<file path="config.mk">
export PLATFORM = ihp-sg13g2
export DESIGN_NAME = shugart_step_rx
export DESIGN_NICKNAME = d
export VERILOG_FILES = /design/src/rtl/floppy_pkg.sv /design/src/rtl/step_dir_fifo.sv /design/src/rtl/shugart_step_rx.sv
export SDC_FILE = /design/constraint.sdc
export NUM_CORES = 1
export LEC_CHECK = 0
export BUFFER_PORTS_ARGS = -buffer_cell sg13g2_buf_2
export CELL_PAD_IN_SITES_DETAIL_PLACEMENT = 1
export CELL_PAD_IN_SITES_GLOBAL_PLACEMENT = 1
export CORE_UTILIZATION = 52
export DETAILED_ROUTE_END_ITERATION = 8
export GPL_TIMING_DRIVEN = 1
export PLACE_DENSITY_LB_ADDON = 0.1
export SYNTH_ARGS = -nofsm -noshare
export SYNTH_HDL_FRONTEND = slang
export SYNTH_HIERARCHICAL = 1
export SYNTH_SLANG_ARGS = --single-unit
</file>
<file path="constraint.sdc">
create_clock -name clk -period 2 [get_ports clk]
set_clock_uncertainty 0.05 [all_clocks]
set_input_delay 0 -clock clk [delete_from_list [all_inputs] [get_ports clk]]
set_output_delay 0 -clock clk [all_outputs]
set_load 0.01 [all_outputs]
</file>
<file path="src/rtl/floppy_pkg.sv">
// rtl/floppy_pkg.sv - shared constants and state types for the Shugart STEP/DIR receiver
package floppy_pkg;

  localparam logic DIR_IN  = 1'b0;
  localparam logic DIR_OUT = 1'b1;

  localparam int MIN_PULSE_CYC_DEF = 50;
  localparam int ISSUE_GAP_CYC_DEF = 4;
  localparam int DEPTH_DEF         = 4;

  typedef enum logic [0:0] {
    R_IDLE = 1'b0,
    R_LOW  = 1'b1
  } rx_state_t;

  typedef enum logic [1:0] {
    I_IDLE  = 2'd0,
    I_SETUP = 2'd1,
    I_PULSE = 2'd2,
    I_HOLD  = 2'd3
  } issue_state_t;

endpackage

</file>
<file path="src/rtl/step_dir_fifo.sv">
// rtl/step_dir_fifo.sv - 1-bit wide FIFO holding the direction of each queued step
module step_dir_fifo #(
  parameter int DEPTH = 4
) (
  input  logic                     clk,
  input  logic                     rst,
  input  logic                     push,
  input  logic                     push_data,
  input  logic                     pop,
  output logic                     head,
  output logic [$clog2(DEPTH):0]   count,
  output logic                     full,
  output logic                     empty
);

  localparam int AW = $clog2(DEPTH);
  localparam logic [AW:0] FULL_CNT = (AW + 1)'(DEPTH);

  logic [DEPTH-1:0] mem_q, mem_d;
  logic [AW-1:0]    wr_ptr_q, wr_ptr_d;
  logic [AW-1:0]    rd_ptr_q, rd_ptr_d;
  logic [AW:0]      count_q, count_d;
  logic             push_ok;
  logic             pop_ok;

  assign full  = (count_q == FULL_CNT);
  assign empty = (count_q == '0);
  assign head  = mem_q[rd_ptr_q];
  assign count = count_q;

  // A push into a full queue is only taken when the head leaves in the same cycle.
  assign push_ok = push & (~full | pop);
  assign pop_ok  = pop & ~empty;

  always_comb begin
    mem_d    = mem_q;
    wr_ptr_d = wr_ptr_q;
    rd_ptr_d = rd_ptr_q;
    count_d  = count_q;
    if (push_ok) begin
      mem_d[wr_ptr_q] = push_data;
      wr_ptr_d        = wr_ptr_q + 1'b1;
    end
    if (pop_ok) begin
      rd_ptr_d = rd_ptr_q + 1'b1;
    end
    case ({push_ok, pop_ok})
      2'b10:   count_d = count_q + 1'b1;
      2'b01:   count_d = count_q - 1'b1;
      default: count_d = count_q;
    endcase
  end

  always_ff @(posedge clk or negedge rst) begin
    if (!rst) begin
      mem_q    <= '0;
      wr_ptr_q <= '0;
      rd_ptr_q <= '0;
      count_q  <= '0;
    end else begin
      mem_q    <= mem_d;
      wr_ptr_q <= wr_ptr_d;
      rd_ptr_q <= rd_ptr_d;
      count_q  <= count_d;
    end
  end

endmodule

</file>
<file path="src/rtl/shugart_step_rx.sv">
// rtl/shugart_step_rx.sv - STEP/DIR receiver: synchronise, qualify, queue and replay head steps
module shugart_step_rx
  import floppy_pkg::*;
#(
  parameter int MIN_PULSE_CYC = MIN_PULSE_CYC_DEF,
  parameter int ISSUE_GAP_CYC = ISSUE_GAP_CYC_DEF,
  parameter int DEPTH         = DEPTH_DEF
) (
  input  logic                   clk,
  input  logic                   rst,
  input  logic                   step_n,
  input  logic                   dir_n,
  input  logic                   sel_n,
  input  logic                   step_busy,
  input  logic                   clr_ovf,
  output logic                   step,
  output logic                   dir_sel,
  output logic [$clog2(DEPTH):0] pending,
  output logic                   overflow,
  output logic                   glitch
);

  localparam int CW = $clog2(MIN_PULSE_CYC + 1);
  localparam int HW = $clog2(ISSUE_GAP_CYC + 1);
  localparam logic [CW-1:0] MIN_CNT   = CW'(MIN_PULSE_CYC);
  localparam logic [HW-1:0] HOLD_LAST = HW'(ISSUE_GAP_CYC - 1);

  logic [1:0] step_s_q, step_s_d;
  logic [1:0] dir_s_q, dir_s_d;
  logic [1:0] sel_s_q, sel_s_d;
  logic       step_prev_q, step_prev_d;

  rx_state_t    rx_state_q, rx_state_d;
  logic [CW-1:0] low_cnt_q, low_cnt_d;
  logic          abort_q, abort_d;
  logic          dir_cap_q, dir_cap_d;
  logic          glitch_q, glitch_d;
  logic          overflow_q, overflow_d;

  issue_state_t  issue_q, issue_d;
  logic [HW-1:0] hold_q, hold_d;
  logic          dir_sel_q, dir_sel_d;
  logic          step_q, step_d;

  logic step_sync, step_fall, step_rise, selected;
  logic accept, pop, fifo_push;
  logic fifo_head, fifo_full, fifo_empty;
  logic [$clog2(DEPTH):0] fifo_count;

  assign step_s_d    = {step_s_q[0], step_n};
  assign dir_s_d     = {dir_s_q[0], dir_n};
  assign sel_s_d     = {sel_s_q[0], sel_n};
  assign step_prev_d = step_s_q[1];

  assign step_sync = step_s_q[1];
  assign step_fall = step_prev_q & ~step_sync;
  assign step_rise = ~step_prev_q & step_sync;
  assign selected  = ~sel_s_q[1];

  always_comb begin
    rx_state_d = rx_state_q;
    low_cnt_d  = low_cnt_q;
    abort_d    = abort_q;
    dir_cap_d  = dir_cap_q;
    accept     = 1'b0;
    glitch_d   = 1'b0;
    case (rx_state_q)
      R_IDLE: begin
        if (step_fall && selected) begin
          rx_state_d = R_LOW;
          low_cnt_d  = '0;
          abort_d    = 1'b0;
          dir_cap_d  = dir_s_q[1] ? DIR_OUT : DIR_IN;
        end
      end
      R_LOW: begin
        if (low_cnt_q != MIN_CNT) begin
          low_cnt_d = low_cnt_q + 1'b1;
        end
        if (!selected) begin
          abort_d = 1'b1;
        end
        if (step_rise) begin
          rx_state_d = R_IDLE;
          if (low_cnt_q == MIN_CNT && !abort_q && selected) begin
            accept = 1'b1;
          end else begin
            glitch_d = 1'b1;
          end
        end
      end
      default: rx_state_d = R_IDLE;
    endcase
  end

  // An accept that finds the queue still full after this cycle's pop is dropped.
  assign fifo_push = accept & (~fifo_full | pop);

  always_comb begin
    overflow_d = overflow_q;
    if (clr_ovf) begin
      overflow_d = 1'b0;
    end
    if (accept && fifo_full && !pop) begin
      overflow_d = 1'b1;
    end
  end

  always_comb begin
    issue_d   = issue_q;
    hold_d    = hold_q;
    dir_sel_d = dir_sel_q;
    step_d    = 1'b0;
    pop       = 1'b0;
    case (issue_q)
      I_IDLE: begin
        if (fifo_count != '0 && !step_busy) begin
          issue_d   = I_SETUP;
          dir_sel_d = fifo_head;
        end
      end
      I_SETUP: begin
        issue_d = I_PULSE;
        step_d  = 1'b1;
      end
      I_PULSE: begin
        issue_d = I_HOLD;
        pop     = 1'b1;
        hold_d  = '0;
      end
      I_HOLD: begin
        if (hold_q == HOLD_LAST) begin
          issue_d = I_IDLE;
        end else begin
          hold_d = hold_q + 1'b1;
        end
      end
      default: issue_d = I_IDLE;
    endcase
  end

  step_dir_fifo #(
    .DEPTH(DEPTH)
  ) u_fifo (
    .clk       (clk),
    .rst       (rst),
    .push      (fifo_push),
    .push_data (dir_cap_q),
    .pop       (pop),
    .head      (fifo_head),
    .count     (fifo_count),
    .full      (fifo_full),
    .empty     (fifo_empty)
  );

  // STEP synchroniser resets low so a pulse already in flight at reset release is never seen falling.
  always_ff @(posedge clk or negedge rst) begin
    if (!rst) begin
      step_s_q    <= 2'b00;
      dir_s_q     <= 2'b00;
      sel_s_q     <= 2'b11;
      step_prev_q <= 1'b0;
      rx_state_q  <= R_IDLE;
      low_cnt_q   <= '0;
      abort_q     <= 1'b0;
      dir_cap_q   <= DIR_IN;
      glitch_q    <= 1'b0;
      overflow_q  <= 1'b0;
      issue_q     <= I_IDLE;
      hold_q      <= '0;
      dir_sel_q   <= DIR_IN;
      step_q      <= 1'b0;
    end else begin
      step_s_q    <= step_s_d;
      dir_s_q     <= dir_s_d;
      sel_s_q     <= sel_s_d;
      step_prev_q <= step_prev_d;
      rx_state_q  <= rx_state_d;
      low_cnt_q   <= low_cnt_d;
      abort_q     <= abort_d;
      dir_cap_q   <= dir_cap_d;
      glitch_q    <= glitch_d;
      overflow_q  <= overflow_d;
      issue_q     <= issue_d;
      hold_q      <= hold_d;
      dir_sel_q   <= dir_sel_d;
      step_q      <= step_d;
    end
  end

  assign step     = step_q;
  assign dir_sel  = dir_sel_q;
  assign pending  = fifo_count;
  assign overflow = overflow_q;
  assign glitch   = glitch_q;

endmodule

</file>
==> results of run 1 <==
worst max-delay path, stage by stage (launching register included):
cell,delay [ns]
dfrbpq_1,0.21
or2_1,0.13
or4_1,0.26
nor3_2,0.17
buf_1,0.20
inv_2,0.08
nor4_2,0.15
mux2_1,0.19
worst paths after layout:
kind,end,cells after the start,start,slack [ns]
max in group asynchronous,u_fifo/count[1]$_DFFE_PN0P_,5,rst,1.03
hold / removal,dir_s_q[1]$_DFF_PN0_,0,dir_s_q[0]$_DFF_PN0_,0.15
setup / recovery,u_fifo/mem_q[0]$_DFFE_PN0P_,7,low_cnt_q[3]$_DFFE_PN0P_,0.45
hold reg to reg,dir_s_q[1]$_DFF_PN0_,0,dir_s_q[0]$_DFF_PN0_,0.15
min in group asynchronous,dir_s_q[0]$_DFF_PN0_,2,rst,0.33
setup reg to reg,u_fifo/mem_q[0]$_DFFE_PN0P_,7,low_cnt_q[3]$_DFFE_PN0P_,0.45
registers in the layout (all words and copies together), names as in the netlist, 3 cells and up:
signal and flops:
u_fifo/count 3, u_fifo/mem_q 4, hold_q 3, low_cnt_q 6
stage by stage:
step                hold slack [ns]  util (%)  instances  cell area [sq um]
global placement            0.04125     55.38        178               3215
detailed placement          0.04184     55.38        178               3215
global route                 0.1465     59.69        197               3466
finish                       0.1479     59.69        197               3466
floorplan                  -0.01777         -        157               3106
CTS                          0.1461     59.69        197               3466
power by group:
group          internal (mW)  total (mW)  switching [mW]
clock                  0.171       0.332           0.161
sequential              1.03        1.06          0.0294
combinational         0.0508       0.102          0.0507
kinds of logic (layout without fill, tap and decap cells):
family | count (synthesis) | in the layout | synth area share (%)
AND/OR/NAND/NOR | 69 | 69 | 22.02
flip-flops | 36 | 36 | 56.78
AO/OA/AOI/OAI | 21 | 21 | 6.366
buffers and inverters | 14 | 54 | 4.965
multiplexers | 11 | 11 | 7.068
XOR/XNOR | 6 | 6 | 2.804
routing by layer:
metal	up-vias	part of all wire, %	global-route usage, %
Metal5	-	0	0
Metal4	0	1.3	0
Metal3	17	40	8.177
Metal2	567	59	16.80
Metal1	644	-	-
cells in the final DEF (no fill, tap or decap), types with 2 or more instances in the layout:
master,netlist,routed
nor2_2,2,2
nor4_1,2,2
buf_2,0,15
xnor2_1,3,3
nand2_1,8,8
and2_1,2,2
o21ai_1,8,8
inv_1,10,14
nor2_1,9,9
or2_1,2,2
or3_1,2,2
nor2b_1,8,8
nor3_1,5,5
buf_4,0,9
nor3_2,3,3
xor2_1,3,3
nand3_1,7,7
a21oi_1,11,11
mux2_1,10,10
nand2b_1,7,7
buf_1,0,9
dlygate4sd3_1,0,6
dfrbpq_1,36,36
nand3b_1,4,4
final cells by class:
| class | instances | area share (%) |
|---|---|---|
| clock buffer | 9 | 3.770 |
| clock inverter | 4 | 0.6283 |
| inverter | 11 | 1.780 |
| multi-input combinational | 107 | 34.29 |
| sequential | 36 | 50.89 |
| timing repair buffer | 30 | 8.639 |
timing repair:
| item | in CTS | in global routing |
|---|---|---|
| hold buffers | 6 | 0 |
| endpoints found under the hold margin | 12 | 0 |
| gates resized for setup | 0 | 0 |
| setup buffers | 0 | 0 |
==> impl_metrics.yaml, run 1 <==
clock_network:
  clk_path_buf_depth: 2
  cts_buffers: 9
  cts_tree: "built"
  cts-root-buf: "buf_4"
  htreeDepth: 3
  clock_latency_ns: 0.22
  clk_pin_slew_ns: 0.04
  clock-sinks: 36
worst_setup_path:
  required_ns: 2.06
  path_class: "reg -> reg"
  cp-start-kind: "register"
  arrival_ns: 1.60
  critPathMaxFanout: 8
  cp-end-kind: "register"
flow_run:
  cap_violations: 0
synth:
  synth_area_leaders: "dfrbpq_1 (57%), mux2_1 (5.8%), a21oi_1 (3.2%)"
  seq_area_frac_synth_pct: 56.78
  synth_common_cells: "dfrbpq_1 (36), a21oi_1 (11), inv_1 (10), mux2_1 (10), nor2_1 (9)"
  synth_cell_types: 34
  synth_area_leader_cell: "dfrbpq_1"
  yosysMostFrequentCell: "dfrbpq_1"
  avgSynthCellArea_sq_um: 19.79
  synth_nets: 164
  synth_ff_type: "dfrbpq_1"
  syn_inst: 157
  synth_top_cell_area_share_pct: 56.78
  ys_ff_latch: 36
  netlist_area_sq_mm: 0.003106
  ys_warn_count: 4
die:
  die_width_microns: 112.3
  core_sq_mm: 0.005806
  initial_utilization_pct: 53.50
  rows: 20
  dieHeight_microns: 112.3
  tap_cells: 0
  num_io_pins: 14
  die_area_sq_mm: 0.01261
pwr:
  p_leak_nw: 145.8
  powerDensity_mw_per_mm2: 431.1
  p_total_mw: 1.494
  vdd_drop_max_uv: 4080
detailed_routing:
  wl_per_cell_microns: 24.45
  vias_per_cell: 6.234
  remaining_drc_errors: 0
  wl_metal4_microns: 61
  wl_metal2_microns: 2833
  drt_iter0_drc: 40
  postRouteAntennaNets: 0
  first_pass_iters: 4
  vias: 1228
  wl_microns: 4816
  dr_wl_metal3_microns: 1921
cells_and_area:
  synthToLayoutAreaGrowth_pct: 11.57
  drive_gt1_share_pct: 18.27
  final.fill_count: 366
  fin_nets: 202
  seq_area_sq_mm: 0.001764
  multi_input_area_sq_mm: 0.001188
  diodes: 0
global_routing:
  track_usage_pct: 5.964
  grt_pass1_wl_microns: 8092
  grt_start_max_net_pins: 9
  overflow: 0
  grt_pass1_vias: 1311
  antenna_found_initial: 0
sta:
  tightest_slew_ns: 0.2306
  maxSlewViolCount: 0
  worst_slack_ns: 0.4529
  period_needed_ns: 1.547
  finalHoldViolCount: 0
  rsz0062_at_grt: "false"
  relSlewSlack_pct: 90.80
  final-setup-viol-count: 0
  period_share_pct: 77.35
  finalSetupTns_ns: 0
  drv_fanout: 0
  fmax_mhz: 646.4
worst_hold_path:
  hold_path_class: "reg -> reg"
status:
  status: "finished clean"
placement:
  place.gp.congestion: 0.4965
  hpwl_microns: 3599
  portBuffers: 13
  dp_slack_ns: 0.4478
Power figures use the tool's default switching activity.
==> run 2, diff against run 1 <==
--- a/config.mk
+++ b/config.mk
@@ -8,7 +8,8 @@
 export BUFFER_PORTS_ARGS = -buffer_cell sg13g2_buf_2
 export CELL_PAD_IN_SITES_DETAIL_PLACEMENT = 1
 export CELL_PAD_IN_SITES_GLOBAL_PLACEMENT = 1
-export CORE_UTILIZATION = 52
+export CORE_ASPECT_RATIO = 1.75
+export CORE_UTILIZATION = 44
 export DETAILED_ROUTE_END_ITERATION = 8
 export GPL_TIMING_DRIVEN = 1
 export PLACE_DENSITY_LB_ADDON = 0.1
==> constraint.sdc (replaced) <==
create_clock -name clk -period 1.3 [get_ports clk]
set_clock_uncertainty 0.05 [all_clocks]
set_input_delay 0 -clock clk [delete_from_list [all_inputs] [get_ports clk]]
set_output_delay 0 -clock clk [all_outputs]
set_load 0.01 [all_outputs]
==> run 2 against run 1 <==
- critical path type unchanged
- sequential power increased by 53%
- global-route usage fell by 0.11 points
- the run now ends with negative setup slack unresolved
- hold slack worse by 0.0030 ns
- critical path depth did not move
- final area is 5.5% higher
- power increased by 58%
- combinational power increased by 110%
- largest power group unchanged
- highest routed layer unchanged
==> impl_metrics.yaml, run 2 (synthesized netlist as in run 1, its figures left out) <==
worst_hold_path:
  min_to: "sel_s_q[1]$_DFF_PN1_"
  hold_path_class: "reg -> reg"
  hold_depth: 0
  min_from: "sel_s_q[0]$_DFF_PN1_"
pwr:
  switching_share_pct: 17.01
  power_frac_seq_pct: 68.7
  vdd_drop_max_uv: 4129
  intPower_mw: 1.956
  clockPowerShare_pct: 22.1
  p_comb_share_pct: 9.3
  p_leak_nw: 199.0
  powerDensity_mw_per_mm2: 644.7
  switching_power_mw: 0.4010
cells_and_area:
  most-common-layout-cells: "buf_1 (31), dfrbpq_1 (30), buf_2 (16)"
  reg_top3: "low_cnt_q (6), u_fifo/mem_q (4)"
  final.fill_count: 460
  diodes: 0
  fin_nets: 225
  stdcell_count: 220
  seq_area_sq_mm: 0.001774
  multi_input_area_sq_mm: 0.001199
  largest_reg_flops: 6
  final_common_cell: "buf_1"
  synthToLayoutAreaGrowth_pct: 17.70
  largest_register: "low_cnt_q"
  drive_gt1_share_pct: 20.91
sta:
  relSlewSlack_pct: 85.83
  fmax_mhz: 763.2
  finalSetupTns_ns: -0.01329
  period_needed_ns: 1.310
  final-setup-viol-count: 2
  drv_fanout: 0
  finalHoldViolCount: 0
  maxSlewViolCount: 0
  tightest_slew_ns: 0.3552
  rsz0062_at_grt: "true"
  worst_slack_ns: -0.01025
  period_share_pct: 100.8
detailed_routing:
  remaining_drc_errors: 0
  first_pass_iters: 4
  wl_microns: 5413
  wl_metal2_microns: 3641
  dr_wl_metal3_microns: 1635
  top_layer: "Metal4"
  vias: 1309
  vias_per_cell: 5.950
  drt_iter0_drc: 89
  wl_metal4_microns: 136
  wl_per_cell_microns: 24.60
  postRouteAntennaNets: 0
worst_setup_path:
  r2r_cells: 7
  required_ns: 1.36
  cp-start-kind: "register"
  path_class: "reg -> reg"
  critPathMaxFanout: 4
  crit_slowest_cell: "or4_1"
  r2r_end: "u_fifo/mem_q[1]$_DFFE_PN0P_"
  cp-end-kind: "register"
  reg2reg_slack_ns: -0.01
  arrival_ns: 1.37
  slowest_delay_ns: 0.24
  path_cells: "nand2b_1 > or4_1 > nor3_2 > nand2_2 > a21oi_2 > nor2b_2 > mux2_1"
  reg2reg_from: "abort_q$_DFFE_PN0P_"
die:
  rows: 29
  die_width_microns: 98.52
  initial_utilization_pct: 45.06
  core_sq_mm: 0.006893
  dieHeight_microns: 146.2
  tap_cells: 0
  num_io_pins: 14
  die_area_sq_mm: 0.01440
global_routing:
  track_usage_pct: 5.857
  grt_pass1_wl_microns: 8769
  antenna_found_initial: 0
  grt_start_max_net_pins: 9
  overflow: 0
  grt_pass1_vias: 1354
flow_run:
  cap_violations: 0
placement:
  dp_cells: 193
  place.gp.congestion: 0.4477
  portBuffers: 13
  hpwl_microns: 4041
clock_network:
  cts_tree: "built"
  clk_pin_slew_ns: 0.04
  clock-sinks: 36
  clk_path_buf_depth: 2
  cts_buffers: 9
  clock_latency_ns: 0.23
  cts-root-buf: "buf_4"
  htreeDepth: 3
status:
  violations: "negative setup slack"
  status: "finished with violations"
## run 2: changes by cell type in the layout (fill, tap and decap cells not counted), sizes merged
cell,delta
buf,+23
## run 2: metrics by stage
step	total power [mW]	utilization [%]	hold WS, ns	area [sq um]	setup WS, ns
after CTS	2.359	52.57	0.1419	3623	0.001568
final	2.357	53.04	0.1450	3656	-0.01025
after detailed placement	1.820	48.35	0.04215	3333	-0.05280
after global placement	1.802	48.35	0.04174	3333	0.02053
after global routing	2.450	53.04	0.1427	3656	-0.08062
after floorplan	1.741	-	-0.01777	3117	0.006147
## run 2: timing repair
item	CTS	global route
setup buffers	5	4
pin swaps	3	4
hold buffers	6	0
hold endpoints to repair	7	0
gates resized for setup	1	5
setup endpoints to repair	3	7
## run 2: layout make-up
cell class	count	share of cell area, %
Clock buffer	9	3.573
Clock inverter	4	0.5955
Inverter	11	1.687
Multi-Input combinational cell	107	32.80
Sequential cell	36	48.54
Timing Repair Buffer	53	12.80
## run 2: routing by layer
layer / up-vias / GRT usage [%]
Metal1: 697 / -
Metal2: 592 / 18.55
Metal3: 20 / 6.229
Metal4: 0 / 0
Metal5: - / 0
## run 2: critical path: cells and delay by family, from the launching register on
family | cells | cell delay, ns
compound gates | 1 | 0.09
simple gates | 5 | 0.72
flops | 1 | 0.19
mux | 1 | 0.16
## run 2: worst max path at each step
stage | startpoint | end | slack (ns) | cells after the start
floorplan | low_cnt_q[3]$_DFFE_PN0P_ | u_fifo/mem_q[1]$_DFFE_PN0P_ | 0.006 | 8
global placement | low_cnt_q[2]$_DFFE_PN0P_ | u_fifo/count[0]$_DFFE_PN0P_ | 0.02 | 8
detailed placement | low_cnt_q[2]$_DFFE_PN0P_ | u_fifo/count[0]$_DFFE_PN0P_ | -0.05 | 8
CTS | low_cnt_q[0]$_DFFE_PN0P_ | u_fifo/mem_q[1]$_DFFE_PN0P_ | 0.002 | 7
global route | abort_q$_DFFE_PN0P_ | u_fifo/count[0]$_DFFE_PN0P_ | -0.08 | 8
finish | abort_q$_DFFE_PN0P_ | u_fifo/mem_q[1]$_DFFE_PN0P_ | -0.01 | 7
## run 2: power groups by stage
stage | clock network (mW) | registers, mW | logic [mW]
finish | 0.520 | 1.62 | 0.219
global route | 0.584 | 1.62 | 0.242
CTS | 0.534 | 1.62 | 0.210
detailed placement | 0 | 1.63 | 0.186
global placement | 0 | 1.63 | 0.174
floorplan | 0 | 1.64 | 0.104
